### src/rtl/matrix_key_scanner_if.sv
// matrix_key_scanner_if: key-event stream from the scanner's event FIFO to
// its consumer. The scanner drives the master side, the key decoder the slave.
interface matrix_key_scanner_if #(
  parameter int CW = 4
);
  logic          ev_valid;
  logic [CW-1:0] ev_code;
  logic          ev_rel;
  logic          ev_ready;

  modport master (output ev_valid, ev_code, ev_rel, input ev_ready);
  modport slave  (input ev_valid, ev_code, ev_rel, output ev_ready);
endinterface

### src/rtl/matrix_key_scanner.sv
// matrix_key_scanner: ROWS x COLS key-matrix scanner.
// - One-cold column strobe on even scan steps, active-low row sample on odd
//   steps; one step per tick, 2*COLS steps per frame.
// - Frame-level debounce: key map follows a frame only after DEB_FRAMES
//   consecutive identical frames.
// - Each key-map update queues at most one event (lowest pressed index) into
//   a FIFO with a sticky overflow flag.
// Optional feature macro: MATRIX_KEY_RELEASE_EN adds release events (lowest
// released index, only when nothing new was pressed); without it ev_rel is 0.
module matrix_key_scanner #(
  parameter  int ROWS       = 4,
  parameter  int COLS       = 4,
  parameter  int DEB_FRAMES = 2,
  parameter  int FIFO_DEPTH = 4,
  localparam int N          = ROWS * COLS,
  localparam int CW         = (N > 1) ? $clog2(N) : 1
) (
  input  logic            clk,
  input  logic            rst,
  input  logic            tick,
  input  logic [ROWS-1:0] row,
  output logic [COLS-1:0] col,
  output logic [N-1:0]    key,
  output logic            tc,
  output logic            ovf,
  matrix_key_scanner_if.master evq
);

  localparam int            IW       = $clog2(2 * COLS);
  localparam int            AW       = $clog2(FIFO_DEPTH);
  localparam logic [IW-1:0] IDX_LAST = IW'(2 * COLS - 1);

  typedef struct packed {
    logic          rel;
    logic [CW-1:0] code;
  } ev_t;

  // lowest set bit index of a key mask (0 when empty, callers gate on |m)
  function automatic logic [CW-1:0] lowest(input logic [N-1:0] m);
    logic [CW-1:0] l;
    l = '0;
    for (int i = N - 1; i >= 0; i--)
      if (m[i]) l = CW'(i);
    return l;
  endfunction

  // ---------------------------------------------------------------- scan
  logic [IW-1:0] idx;
  logic [IW-1:0] cidx;
  logic [N-1:0]  raw;
  logic [N-1:0]  raw_nxt;
  logic [N-1:0]  frm;
  logic          scan_end;

  assign cidx     = idx >> 1;
  assign scan_end = tick && (idx == IDX_LAST);

  // raw map with the column being sampled this step merged in, so the last
  // column of a frame lands in frm on the same edge
  always_comb begin
    raw_nxt = raw;
    if (tick && idx[0])
      for (int r = 0; r < ROWS; r++)
        for (int c = 0; c < COLS; c++)
          if (cidx == IW'(c)) raw_nxt[r*COLS+c] = ~row[r];
  end

  // step counter, column strobe, raw sampling and frame capture
  always_ff @(posedge clk or negedge rst) begin
    if (!rst) begin
      idx <= '0;
      col <= '1;
      raw <= '0;
      frm <= '0;
      tc  <= 1'b0;
    end else begin
      tc <= scan_end;
      if (tick) begin
        raw <= raw_nxt;
        idx <= scan_end ? '0 : idx + IW'(1);
        if (!idx[0]) col <= ~(COLS'(1) << cidx);
        if (scan_end) frm <= raw_nxt;
      end
    end
  end

  // ------------------------------------------------------------ debounce
  logic [N-1:0] prev;
  logic [3:0]   cnt;
  logic [3:0]   cnt_nxt;
  logic         upd;
  logic [N-1:0] pmask;
  logic         ev_req;
  ev_t          ev_new;
  logic         push;
  ev_t          push_ev;

  assign cnt_nxt = (frm != prev)   ? 4'd1 :
                   (cnt == 4'd15)  ? cnt  : cnt + 4'd1;
  assign upd     = tc && (cnt_nxt >= 4'(DEB_FRAMES)) && (frm != key);
  assign pmask   = frm & ~key;

`ifdef MATRIX_KEY_RELEASE_EN
  logic [N-1:0] rmask;
  assign rmask = key & ~frm;
`endif

  // pick the single event an update produces; a press beats a release
  always_comb begin
    ev_req = 1'b0;
    ev_new = '0;
    if (|pmask) begin
      ev_req      = 1'b1;
      ev_new.code = lowest(pmask);
    end
`ifdef MATRIX_KEY_RELEASE_EN
    else if (|rmask) begin
      ev_req      = 1'b1;
      ev_new.rel  = 1'b1;
      ev_new.code = lowest(rmask);
    end
`endif
  end

  // debounce counter, key map, and the registered push toward the FIFO
  always_ff @(posedge clk or negedge rst) begin
    if (!rst) begin
      prev    <= '0;
      cnt     <= '0;
      key     <= '0;
      push    <= 1'b0;
      push_ev <= '0;
    end else begin
      push    <= upd && ev_req;
      push_ev <= ev_new;
      if (tc) begin
        cnt  <= cnt_nxt;
        prev <= frm;
      end
      if (upd) key <= frm;
    end
  end

  // ---------------------------------------------------------------- fifo
  logic [AW:0] wp;
  logic [AW:0] rp;
  ev_t         mem [FIFO_DEPTH];
  logic        empty;
  logic        full;
  logic        pop;
  logic        wr;

  assign empty = (wp == rp);
  assign full  = (wp[AW] != rp[AW]) && (wp[AW-1:0] == rp[AW-1:0]);
  assign pop   = !empty && evq.ev_ready;
  // when full, a same-cycle pop frees the slot being written
  assign wr    = push && (!full || pop);

  // event storage, pointers and sticky overflow
  always_ff @(posedge clk or negedge rst) begin
    if (!rst) begin
      wp  <= '0;
      rp  <= '0;
      ovf <= 1'b0;
      for (int i = 0; i < FIFO_DEPTH; i++) mem[i] <= '0;
    end else begin
      if (wr) begin
        mem[wp[AW-1:0]] <= push_ev;
        wp              <= wp + (AW+1)'(1);
      end
      if (pop) rp <= rp + (AW+1)'(1);
      if (push && full && !pop) ovf <= 1'b1;
    end
  end

  assign evq.ev_valid = !empty;
  assign evq.ev_code  = mem[rp[AW-1:0]].code;
`ifdef MATRIX_KEY_RELEASE_EN
  assign evq.ev_rel   = mem[rp[AW-1:0]].rel;
`else
  assign evq.ev_rel   = 1'b0;
`endif

endmodule

### src/flat_wrapper.sv
// flat-port wrapper written by rule: the top's interface ports become plain ports
module matrix_key_scanner_flat 
#(
  parameter  int ROWS       = 4,
  parameter  int COLS       = 4,
  parameter  int DEB_FRAMES = 2,
  parameter  int FIFO_DEPTH = 4,
  localparam int N          = ROWS * COLS,
  localparam int CW         = (N > 1) ? $clog2(N) : 1
)
  (clk, rst, tick, row, col, key, tc, ovf, evq_ev_valid, evq_ev_code, evq_ev_rel, evq_ev_ready);
  matrix_key_scanner_if #(.CW(($clog2((ROWS * COLS))))) evq_i ();
  input  logic clk;
  input  logic rst;
  input  logic tick;
  input  logic [ROWS-1:0] row;
  output logic [COLS-1:0] col;
  output logic [N-1:0] key;
  output logic tc;
  output logic ovf;
  output wire logic [$bits(evq_i.ev_valid)-1:0] evq_ev_valid;
  output wire logic [$bits(evq_i.ev_code)-1:0] evq_ev_code;
  output wire logic [$bits(evq_i.ev_rel)-1:0] evq_ev_rel;
  input wire logic [$bits(evq_i.ev_ready)-1:0] evq_ev_ready;
  assign evq_ev_valid = evq_i.ev_valid;
  assign evq_ev_code = evq_i.ev_code;
  assign evq_ev_rel = evq_i.ev_rel;
  assign evq_i.ev_ready = evq_ev_ready;
  matrix_key_scanner #(.ROWS(ROWS), .COLS(COLS), .DEB_FRAMES(DEB_FRAMES), .FIFO_DEPTH(FIFO_DEPTH)) u_core (.clk(clk), .rst(rst), .tick(tick), .row(row), .col(col), .key(key), .tc(tc), .ovf(ovf), .evq(evq_i));
endmodule
### config.mk
export PLATFORM = asap7
export DESIGN_NAME = matrix_key_scanner_flat
export DESIGN_NICKNAME = d
export VERILOG_FILES = /design/src/rtl/matrix_key_scanner_if.sv /design/src/rtl/matrix_key_scanner.sv /design/src/flat_wrapper.sv
export SDC_FILE = /design/constraint.sdc
export NUM_CORES = 1
export LEC_CHECK = 0
export ABC_AREA = 1
export ABC_CLOCK_PERIOD_IN_PS = 290
export BUFFER_PORTS_ARGS = -buffer_cell BUFx2_ASAP7_75t_R
export CAP_MARGIN = 5
export CORE_ASPECT_RATIO = 1.4
export CORE_MARGIN = 1
export CORE_UTILIZATION = 55
export CORNER = TC
export CTS_CLUSTER_DIAMETER = 50
export DETAILED_ROUTE_END_ITERATION = 10
export GPL_TIMING_DRIVEN = 0
export PLACE_DENSITY_LB_ADDON = 0.2
export SLEW_MARGIN = 25
export SYNTH_ARGS = -nofsm -noshare
export SYNTH_HDL_FRONTEND = slang
export SYNTH_SLANG_ARGS = --single-unit
### constraint.sdc
# times in ps, capacitances in fF
create_clock -name clk -period 290 [get_ports clk]
set_input_delay 29 -clock clk [delete_from_list [all_inputs] [get_ports clk]]
set_output_delay 29 -clock clk [all_outputs]
set_load 1 [all_outputs]
Yosys cells after proc, flatten, opt, wreduce, memory -nomap -nowiden
Index checks and enable logic that the tools add are counted.
{ "op_classes": {"magnitude_cmp": 4, "addsub": 4, "n_eq_ne": 10, "bitwise_logic": 10, "shifts": 1, "n_mux": 44, "n_reduce_logical": 19} }
{ "ops": {"columns": ["op", "n"], "rows": [
  ["$mux 4", 21],
  ["$ne 16x16->1", 2],
  ["$bwmux 20", 1],
  ["$mux 1", 17],
  ["$and 16x16->16", 1],
  ["$mux 16", 1],
  ["$not 16->16", 1],
  ["$reduce_or 16->1", 1],
  ["$logic_and 1x1->1", 11],
  ["$bmux 5 s2", 1],
  ["$demux 5 s2", 1],
  ["$add 3x1->3 const B", 3],
  ["$ge 3x3->1 const B", 2],
  ["$not 2->3", 2],
  ["$mux 5", 1],
  ["$not 1->1", 5],
  ["$add 4x1->4 const B", 1],
  ["$eq 2x2->1 const B", 2],
  ["$eq 4x4->1 const B", 1],
  ["$ge 4x2->1 const B", 1],
  ["$not 4->4", 1],
  ["$reduce_and 2->1", 2],
  ["$shl 1x2->4 const A", 1],
  ["$eq 3x3->1", 1],
  ["9 further kinds", 11]
]} }
{ "totals": {"in_bits": 8, "word_cells": 113, "regBits": 108} }

Depth between registers and ports, before layout
Gate-level depths: netlist of the first run.
{ "depth": {"depth_word": 19, "ltp_mapped": 11, "mapped_depth_nobuf": 10} }

Least setup slack after synthesis of the first run
No wires, ideal clock.
{ "synth_path": {"kind": "flip-flop to flip-flop", "startpoint": "register u_core.frm[12]", "endpoint": "register u_core.key[13]", "setup_time_ps": 28.4, "slack_ps": -30.5, "arrival_ps": 292.1, "path_stages_with_launch": 12, "cell_sequence": "DFFASRHQNx1 INVx4 AND2x2 OR3x1 NOR2x1 NAND2x1 NOR2x2 OAI21x1 AOI21x1 BUFx6f NAND2x1 OAI21x1"} }
{ "synth_between": {"elab_chain_len": 5} }
{ "synth_lines": {"columns": ["element", "line_no", "text"], "rows": [
  ["from (decl)", "matrix_key_scanner.sv:52", "logic [N-1:0] frm;"],
  ["from (signal assigned)", "matrix_key_scanner.sv:82", "if (scan_end) frm <= raw_nxt;"],
  ["$ne 16x16->1", "matrix_key_scanner.sv:98", "assign cnt_nxt = (frm != prev) ? 4'd1 :"],
  ["$mux 4", "matrix_key_scanner.sv:98", null],
  ["$ge 4x2->1", "matrix_key_scanner.sv:100", "assign upd = tc && (cnt_nxt >= 4'(DEB_FRAMES)) && (frm != key);"],
  ["$logic_and 1x1->1", "matrix_key_scanner.sv:100", null],
  ["$logic_and 1x1->1 (*)", "matrix_key_scanner.sv:100", null],
  ["to (signal assigned)", "matrix_key_scanner.sv:140", "if (upd) key <= frm;"],
  ["to (decl)", "matrix_key_scanner.sv:23", "output logic [N-1:0] key,"]
]} }
Every way passes the cells marked *; elsewhere a longest branch is shown, timed or not.
A chain may end at the register's enable or synchronous reset.

Final worst setup path of the first run
{ "layout_path": {"startpoint": "register u_core.frm[5]", "endpoint": "register u_core.key[10]"} }
The elaborated chain is that of the path after synthesis.

==> impl_metrics.json, run 1 <==
{
  "status": "finished, violations left",
  "violations": "setup timing",
  "synthTopCellsByArea": "DFFASRHQNx1, AO21x1, NOR2x1, NAND2x1, INVx1",
  "power_frac_comb": 0.481,
  "area_growth_pct": 22.90,
  "core_sq_um": 136.1,
  "vias": 4994,
  "boundaryPins": 36,
  "drc": 0,
  "clk_path_buf_depth": 2,
  "die-area_sq_um": 189.4,
  "wl_m4_um": 84,
  "grt_setup_unrepaired": "true",
  "dp.cells": 767,
  "synth_top_cell_by_area": "DFFASRHQNx1",
  "synthesis.instances": 530,
  "worst_pin_slew_ps": 73.53,
  "r2r_start": "u_core.frm[5]$_DFFE_PN0P_",
  "critPathLaunchType": "flop",
  "power_switching_uw": 615.2,
  "clkLatencyLatePin_ps": 67,
  "synth_top_area_share": 0.5003,
  "cts_tree": "built",
  "place_congestion": 0.5826,
  "dp_hpwl_um": 1034,
  "crit_start": "u_core.frm[5]$_DFFE_PN0P_",
  "finalMaxSlewViolations": 0,
  "rows": 51,
  "drive_above_1_share": 0.2765,
  "crit_end": "u_core.key[10]$_DFFE_PN0P_",
  "fin_util": 0.6843,
  "start_util": 0.5568,
  "synth-simple-area-share": 0.1926,
  "vdd_ir_drop_max_mv": 8.532,
  "clock_skew_ps": 5.931,
  "fin_nets": 730,
  "port_buffers": 34,
  "wl_m3_um": 822,
  "async_flop_share": 1.000,
  "grt_pass1_vias": 4790,
  "fin_ws_ps": -42.49,
  "reg2reg_to": "u_core.key[10]$_DFFE_PN0P_",
  "period_share": 1.147,
  "die_w_um": 11.92,
  "synth_most_common_cell": "DFFASRHQNx1",
  "setup_viol": 23,
  "synth_comb_area_leader": "simple AND/OR/NAND/NOR gates",
  "synth_xor_xnor_area_share": 0.05292,
  "final-hold-violation-count": 0,
  "synth-main-ff-cell": "DFFASRHQNx1",
  "grt_overflow_total": 0,
  "synth_adder_area_share": 0,
  "r2r_setup_slack_ps": -42,
  "yosysSeqAreaShare": 0.5003,
  "clkPwrFrac": 0.148,
  "p_leak_nw": 67.98,
  "postPlaceCellArea_sq_um": 86.63,
  "die_y_um": 15.89,
  "ant_nets": 0,
  "drtIter0Drc": 82,
  "first_pass_iters": 4,
  "grt_pass1_wl_um": 2264,
  "power_frac_seq": 0.371,
  "via_per_inst": 6.024,
  "worstRegToRegCells": 10,
  "drt-wirelength-per-cell_um": 1.671,
  "hold_class": "input port to flop",
  "yosys_warnings": 1,
  "cp.arrival_ps": 378,
  "end_kind": "flop",
  "max_slew_margin": 0.7702,
  "drt-m2-wl_um": 438,
  "path_class": "flop to flop",
  "min_period_ps": 332.5,
  "required_ps": 336,
  "cts-root-buf": "BUFx4",
  "synth_compound_area_frac": 0.1772,
  "antenna_cells": 0,
  "ys_ff_latch": 100,
  "max_freq_mhz": 3008,
  "syn_area_sq_um": 75.77,
  "postSynthAreaPerCell_sq_um": 0.1430,
  "synthTopCellsByCount": "DFFASRHQNx1, INVx1, AO21x1, NOR2x1, NAND2x1",
  "dp_slack_ps": -58.77,
  "fin_area_sq_um": 93.12,
  "swShare": 0.3815,
  "clk_pin_slew_ps": 30,
  "ys_types": 30,
  "cts.sinks": 100,
  "final_cells": 829,
  "p_int_uw": 997.1,
  "cap_violations": 0,
  "finalWirelength_um": 1385,
  "grt_max_degree": 47,
  "htree_levels": 3,
  "power_mw": 1.612,
  "grt_usage": 0.09499,
  "powerDensity_nw_per_um2": 17310,
  "worstPathMaxFanout": 7,
  "cts_buffers": 9
}
-- flip-flops by register name (all words and copies together), names as in the netlist --
name,count
u_core.cnt,4
u_core.col,4
u_core.frm,16
u_core.idx,3
u_core.key,16
u_core.mem,16
u_core.ovf,1
u_core.prev,16
u_core.push,1
u_core.push_ev,4
u_core.raw,12
u_core.rp,3
u_core.tc,1
u_core.wp,3
-- routing by layer --
metal / share of wire / global-route usage / vias up
M1: - / - / 1934
M2: 0.32 / 0.1879 / 2801
M3: 0.59 / 0.2259 / 218
M4: 0.061 / 0.01301 / 39
M5: 0.028 / 0.03024 / 2
M6: 0 / 0 / 0
M7: 0 / 0 / -
-- cell type report --
type	instances	area [sq um]
Timing Repair Buffer	83	7.582
Clock buffer	12	1.473
Multi-Input combinational cell	319	32.67
Clock inverter	4	0.3645
Buffer	14	1.312
Tie cell	101	4.418
Sequential cell	100	37.91
Inverter	94	4.418
Tap cell	102	2.974
Fill cell	708	42.95
-- worst min-delay path by stage --
stage	start	end	slack [ps]	cells past startpoint
after floorplan	rst	u_core.col[0]$_DFFE_PN1P_	2	0
after global placement	u_core.ovf$_DFFE_PN0P_	u_core.ovf$_DFFE_PN0P_	56	1
after detailed placement	rst	u_core.wp[0]$_DFFE_PN0P_	38	1
after CTS	tick	u_core.idx[0]$_DFFE_PN0P_	1	3
after global routing	evq_ev_ready	u_core.ovf$_DFFE_PN0P_	7	4
final	evq_ev_ready	u_core.ovf$_DFFE_PN0P_	7	4
-- repair_timing --
action | 4_1_cts | 5_1_grt
setup buffers | 32 | 4
resized for setup | 16 | 4
endpoints found under the setup margin | 38 | 36
cloned | 3 | 0
pin swaps | 12 | 7
endpoints found under the hold margin | 17 | 1
hold buffers | 8 | 1
-- cell usage in the layout, fill, tap and decap left out, types with 3 or more instances in the layout --
master / Yosys / routed
AND2x2: 10 / 9
AND3x1: 6 / 6
AND4x1: 4 / 4
AO21x1: 72 / 72
AO221x1: 4 / 4
AOI21x1: 7 / 7
AOI22x1: 6 / 6
BUFx2: 12 / 47
BUFx3: 1 / 40
BUFx4: 0 / 10
BUFx6f: 2 / 6
DFFASRHQNx1: 100 / 100
INVx1: 84 / 81
INVx2: 3 / 6
INVx3: 6 / 7
INVx4: 1 / 3
NAND2x1: 53 / 46
NAND2x2: 5 / 13
NOR2x1: 72 / 72
NOR2x2: 3 / 3
OA21x2: 19 / 19
OAI21x1: 23 / 23
OR3x1: 5 / 3
TIEHIx1: 1 / 100
XNOR2x2: 15 / 15
XOR2x2: 10 / 10
-- kinds of logic after synthesis --
group	Yosys count
compound gates	133
xor+xnor	25
buf+inv	110
flops	100
other cells	2
simple gates	160
-- worst max-delay path, cell delays in order, from the launching register on --
cell and delay, ps:
DFFASRHQNx1 72, BUFx3 28, XNOR2x2 29, AND4x1 33, NAND2x1 15, NOR2x2 18, OAI21x1 17, AOI21x1 40
BUFx6f 33, NAND2x1 13, OAI21x1 9
-- through the flow --
| step | setup TNS, ps | hold slack [ps] |
|---|---|---|
| floorplan | -419.4 | 2.332 |
| global placement | -924.7 | 55.61 |
| detailed placement | -962.3 | 38.43 |
| CTS | -641.7 | 1.257 |
| global route | -931.5 | 6.806 |
| finish | -650.2 | 7.262 |
-- power by group through the flow --
stage | Sequential, mW | Combinational (mW) | Clock [mW]
detailed placement | 0.629 | 0.664 | 0
floorplan | 0.610 | 0.581 | 0
global placement | 0.626 | 0.652 | 0
finish | 0.598 | 0.776 | 0.238
CTS | 0.598 | 0.764 | 0.241
global route | 0.605 | 0.812 | 0.251
Note: power is estimated with default switching activity, not from simulation.
==> run 2: changes to the inputs <==
--- a/config.mk
+++ b/config.mk
@@ -6,7 +6,7 @@
 export NUM_CORES = 1
 export LEC_CHECK = 0
 export ABC_AREA = 1
-export ABC_CLOCK_PERIOD_IN_PS = 290
+export ABC_CLOCK_PERIOD_IN_PS = 420
 export BUFFER_PORTS_ARGS = -buffer_cell BUFx2_ASAP7_75t_R
 export CAP_MARGIN = 5
 export CORE_ASPECT_RATIO = 1.4
==> constraint.sdc (replaced) <==
# times in ps, capacitances in fF
create_clock -name clk -period 420 [get_ports clk]
set_input_delay 42 -clock clk [delete_from_list [all_inputs] [get_ports clk]]
set_output_delay 42 -clock clk [all_outputs]
set_load 1 [all_outputs]
==> run 2 against run 1 <==
Net effect: the run now ends clean; register-to-register slack better by 110 ps; critical path type unchanged; wire length is 6.8% lower; largest power group unchanged; flip-flop and latch count stayed put; global-route usage is 0.57 points lower.
==> impl_metrics.json, run 2 (synthesized netlist as in run 1, its figures left out) <==
{
  "area_growth_pct": 16.41,
  "grt_usage": 0.08930,
  "finalWirelength_um": 1291,
  "critPathLaunchType": "flop",
  "vias": 4709,
  "power_switching_uw": 397.9,
  "ant_nets": 0,
  "wl_m4_um": 68,
  "fin_ws_ps": 62.58,
  "drtIter0Drc": 82,
  "grt_pass1_vias": 4578,
  "cap_violations": 0,
  "fin_nets": 688,
  "drc": 0,
  "grt_setup_unrepaired": "false",
  "cts_tree": "built",
  "start_util": 0.5568,
  "dp.cells": 767,
  "status": "completed",
  "max_slew_margin": 0.7380,
  "clock_skew_ps": 5.214,
  "clkLatencyLatePin_ps": 65,
  "p_leak_nw": 60.03,
  "first_pass_iters": 4,
  "min_period_ps": 357.4,
  "end_kind": "flop",
  "r2r_setup_slack_ps": 63,
  "hold_class": "input port to flop",
  "dp_hpwl_um": 1036,
  "wl_m3_um": 762,
  "boundaryPins": 36,
  "setup_viol": 0,
  "fin_setup_tns_ps": 0,
  "antenna_cells": 0,
  "clk_pin_slew_ps": 29,
  "cts-root-buf": "BUFx4",
  "cts.sinks": 100,
  "drt-m2-wl_um": 421,
  "die-area_sq_um": 189.4,
  "swShare": 0.3872,
  "whs_ps": 6.573,
  "final-hold-violation-count": 0,
  "grt_pass1_wl_um": 2134,
  "power_frac_seq": 0.413,
  "final_cell_mix": "DFFASRHQNx1, TIEHIx1, INVx1",
  "powerDensity_nw_per_um2": 11650,
  "grt_overflow_total": 0,
  "fin_area_sq_um": 88.21,
  "drive_above_1_share": 0.2146,
  "worstPathMaxFanout": 10,
  "drt-wirelength-per-cell_um": 1.640,
  "dp_slack_ps": 64.54,
  "path_class": "flop to flop",
  "fillers": 734,
  "vdd_ir_drop_max_mv": 4.196,
  "power_frac_comb": 0.444,
  "port_buffers": 34,
  "max_freq_mhz": 2798,
  "clkPwrFrac": 0.143,
  "grt_max_degree": 47,
  "die_w_um": 11.92,
  "htree_levels": 3,
  "core_sq_um": 136.1,
  "cts_buffers": 9,
  "finalMaxSlewViolations": 0,
  "worst_pin_slew_ps": 83.83,
  "rows": 51,
  "period_share": 0.8510,
  "required_ps": 466,
  "cp.arrival_ps": 404,
  "p_int_uw": 629.6,
  "final_cells": 787,
  "place_congestion": 0.5649,
  "postPlaceCellArea_sq_um": 86.34,
  "via_per_inst": 5.983,
  "die_y_um": 15.89,
  "clk_path_buf_depth": 2
}
## run 2: power groups by stage
stage | logic (mW) | registers [mW] | clock network, mW
after floorplan | 0.399 | 0.421 | 0
after global placement | 0.446 | 0.431 | 0
after detailed placement | 0.455 | 0.432 | 0
after CTS | 0.457 | 0.425 | 0.149
after global routing | 0.480 | 0.431 | 0.157
final | 0.456 | 0.425 | 0.147
## run 2: final timing paths
kind / startpoint / to / depth (start not counted)
max reg2reg: u_core.frm[12]$_DFFE_PN0P_ / u_core.key[14]$_DFFE_PN0P_ / 11
min in group asynchronous: rst / u_core.wp[2]$_DFFE_PN0P_ / 3
min reg2reg: u_core.ovf$_DFFE_PN0P_ / u_core.ovf$_DFFE_PN0P_ / 1
min: evq_ev_ready / u_core.ovf$_DFFE_PN0P_ / 3
max in group asynchronous: rst / u_core.prev[11]$_DFFE_PN0P_ / 4
max: u_core.frm[12]$_DFFE_PN0P_ / u_core.key[14]$_DFFE_PN0P_ / 11
## run 2: layer usage
| metal | share of wire | track usage |
|---|---|---|
| M5 | 0.030 | 0.02607 |
| M2 | 0.33 | 0.1741 |
| M4 | 0.053 | 0.02016 |
| M6 | 0 | 0 |
| M3 | 0.59 | 0.2102 |
| M7 | 0 | 0 |
## run 2: cell type report
class | instances | area [sq um] | share of cell area
clock buffer | 13 | 1.312 | 0.01488
buffer | 16 | 1.371 | 0.01554
inverter | 94 | 4.374 | 0.04959
multi-input combinational | 318 | 32.03 | 0.3631
sequential | 100 | 37.91 | 0.4298
clock inverter | 3 | 0.2624 | 0.002975
tap | 102 | 2.974 | 0.03372
tie | 101 | 4.418 | 0.05008
timing repair buffer | 40 | 3.558 | 0.04033
## run 2: critical path, cell delays in order, from the launching register on
cell and delay [ps]:
DFFASRHQNx1 89, INVx4 18, AND2x2 23, OR3x1 32
NOR2x1 14, NAND2x1 14, NOR2x2 20, OAI21x1 19
AOI21x1 38, BUFx6f 37, NAND2x1 15, OAI21x1 9
## run 2: what timing repair did
item                                    CTS  global route
setup buffers                             0             0
endpoints found under the setup margin    0             0
hold buffers                              4             0
gates resized for setup                   0             0
hold endpoints to repair                 27             0
## run 2: through the flow
stage	total power, mW	util
global placement	0.8769	0.6287
floorplan	0.8196	-
finish	1.028	0.6482
detailed placement	0.8874	0.6345
CTS	1.031	0.6482
global route	1.067	0.6482
==> run 3: changes to the inputs <==
--- a/config.mk
+++ b/config.mk
@@ -13,6 +13,7 @@
 export CORE_MARGIN = 1
 export CORE_UTILIZATION = 55
 export CORNER = TC
+export CTS_BUF_LIST = BUFx4_ASAP7_75t_R BUFx8_ASAP7_75t_R
 export CTS_CLUSTER_DIAMETER = 50
 export DETAILED_ROUTE_END_ITERATION = 10
 export GPL_TIMING_DRIVEN = 0
==> run 3 against run 2 <==
Net effect: final area is essentially flat; clock power increased by 3%; clock skew is 0.056 ps higher; critical path type unchanged; final cell count unchanged; critical endpoint unchanged; sequential power barely moved; fmax decreased by 0.26%; sequential share of layout area hardly changed; worst hold slack improved by 0.066 ps; flip-flop and latch count is the same.
==> impl_metrics.json, run 3 (synthesized netlist as in run 1, its figures left out) <==
{
  "status": "completed",
  "wl_m3_um": 761,
  "final_cells": 787,
  "hold_class": "input port to flop",
  "start_util": 0.5568,
  "cts_setup_buffers": 0,
  "grt_pass1_vias": 4579,
  "dp_slack_ps": 64.54,
  "powerDensity_nw_per_um2": 11700,
  "min_period_ps": 358.3,
  "port_buffers": 34,
  "path_class": "flop to flop",
  "final-hold-violation-count": 0,
  "finalWirelength_um": 1291,
  "whs_ps": 6.638,
  "drt-m2-wl_um": 421,
  "cp.arrival_ps": 404,
  "worst_pin_slew_ps": 83.89,
  "r2r_setup_slack_ps": 62,
  "drtIter0Drc": 77,
  "clk_path_buf_depth": 2,
  "period_share": 0.8532,
  "cap_violations": 0,
  "cts.sinks": 100,
  "fin_nets": 688,
  "hold_start": "evq_ev_ready",
  "finalMaxSlewViolations": 0,
  "clock_skew_ps": 5.270,
  "dp_hpwl_um": 1036,
  "required_ps": 466,
  "crit_family": "simple AND/OR/NAND/NOR gates",
  "end_kind": "flop",
  "vdd_ir_drop_max_mv": 4.203,
  "grt_usage": 0.08934,
  "critPathLaunchType": "flop",
  "cts-root-buf": "BUFx4",
  "max_slew_margin": 0.7378,
  "critPathSlowestCell": "DFFASRHQNx1",
  "drt-wirelength-per-cell_um": 1.640,
  "clkLatencyLatePin_ps": 65,
  "worstRegToRegCells": 11,
  "first_pass_iters": 4,
  "cts_buffers": 9,
  "grt_max_degree": 47,
  "worstPathMaxFanout": 10,
  "area_growth_pct": 16.53,
  "htree_levels": 3,
  "die-area_sq_um": 189.4,
  "final_cell_mix": "DFFASRHQNx1, TIEHIx1, INVx1",
  "cts_tree": "built",
  "vias": 4705,
  "rows": 51,
  "die_y_um": 15.89,
  "hold_end": "u_core.ovf$_DFFE_PN0P_",
  "die_w_um": 11.92,
  "reg2reg_to": "u_core.key[14]$_DFFE_PN0P_",
  "place_congestion": 0.5649,
  "fin_util": 0.6489,
  "hold_depth": 3,
  "setup_viol": 0,
  "dp.cells": 767,
  "max_freq_mhz": 2791,
  "drive_above_1_share": 0.2146,
  "grt_overflow_total": 0,
  "r2r_start": "u_core.frm[12]$_DFFE_PN0P_",
  "boundaryPins": 36,
  "clk_pin_slew_ps": 29,
  "grt_pass1_wl_um": 2135,
  "p_leak_nw": 60.18,
  "crit_chain": "INVx4 > AND2x2 > OR3x1 > NOR2x1 > NAND2x1 > NOR2x2 > OAI21x1 > AOI21x1 > BUFx6f > NAND2x1 > OAI21x1",
  "critPathBufInv": 2,
  "antenna_cells": 0,
  "fillers": 735,
  "drc": 0,
  "grt_setup_unrepaired": "false",
  "slowest_delay_ps": 89,
  "post_cts_resize_count": 0,
  "ant_nets": 0,
  "core_sq_um": 136.1,
  "cts_hold_buf": 4,
  "fin_ws_ps": 61.66,
  "via_per_inst": 5.978,
  "wl_m4_um": 69,
  "fin_setup_tns_ps": 0
}
run 3: changes by cell type in the layout (fill, tap and decap cells not counted):
cell	before	now
BUFx4	10	13
BUFx2	52	49
run 3: final cells by class:
class / instances / area, sq um / area share
inverters: 94 / 4.374 / 0.04954
well taps: 102 / 2.974 / 0.03369
plain buffers: 16 / 1.371 / 0.01552
repair buffers: 40 / 3.558 / 0.04029
multi-input cells: 318 / 32.03 / 0.3628
flip-flops and latches: 100 / 37.91 / 0.4293
clock inverters: 3 / 0.2624 / 0.002972
tie cells: 101 / 4.418 / 0.05003
clock buffers: 13 / 1.400 / 0.01585
run 3: stage by stage:
step                area (sq um)  total power, mW
floorplan                  80.10           0.8196
global placement           85.56           0.8769
detailed placement         86.34           0.8874
CTS                        88.30            1.037
global route               88.30            1.073
finish                     88.30            1.033
run 3: metal layers:
metal | track usage | share of wire
M7 | 0 | 0
M6 | 0 | 0
M5 | 0.02607 | 0.030
M4 | 0.02016 | 0.053
M3 | 0.2102 | 0.59
M2 | 0.1743 | 0.33
run 3: how the worst max path moves through the flow:
stage                                          start                          to  depth (start not counted)
after detailed placement  u_core.frm[12]$_DFFE_PN0P_  u_core.key[14]$_DFFE_PN0P_                         11
after global placement    u_core.frm[12]$_DFFE_PN0P_  u_core.key[14]$_DFFE_PN0P_                         11
final                     u_core.frm[12]$_DFFE_PN0P_  u_core.key[14]$_DFFE_PN0P_                         11
after floorplan           u_core.frm[12]$_DFFE_PN0P_  u_core.key[13]$_DFFE_PN0P_                         11
after global routing      u_core.frm[12]$_DFFE_PN0P_  u_core.key[14]$_DFFE_PN0P_                         11
after CTS                 u_core.frm[12]$_DFFE_PN0P_  u_core.key[14]$_DFFE_PN0P_                         11
run 3: worst min-delay path, delay by kind of cell:
| family | cells | cell delay, ps |
|---|---|---|
| AOI/OAI and AO/OA | 1 | 12 |
| and+or+nand+nor | 1 | 22 |
| buffers and inverters | 1 | 14 |
run 3: report_power, final:
part,total [mW],leakage (nW),internal [mW],switching (mW)
logic,0.456,42.2,0.232,0.225
clock network,0.152,1.98,0.0628,0.0896
registers,0.425,16.0,0.341,0.0840
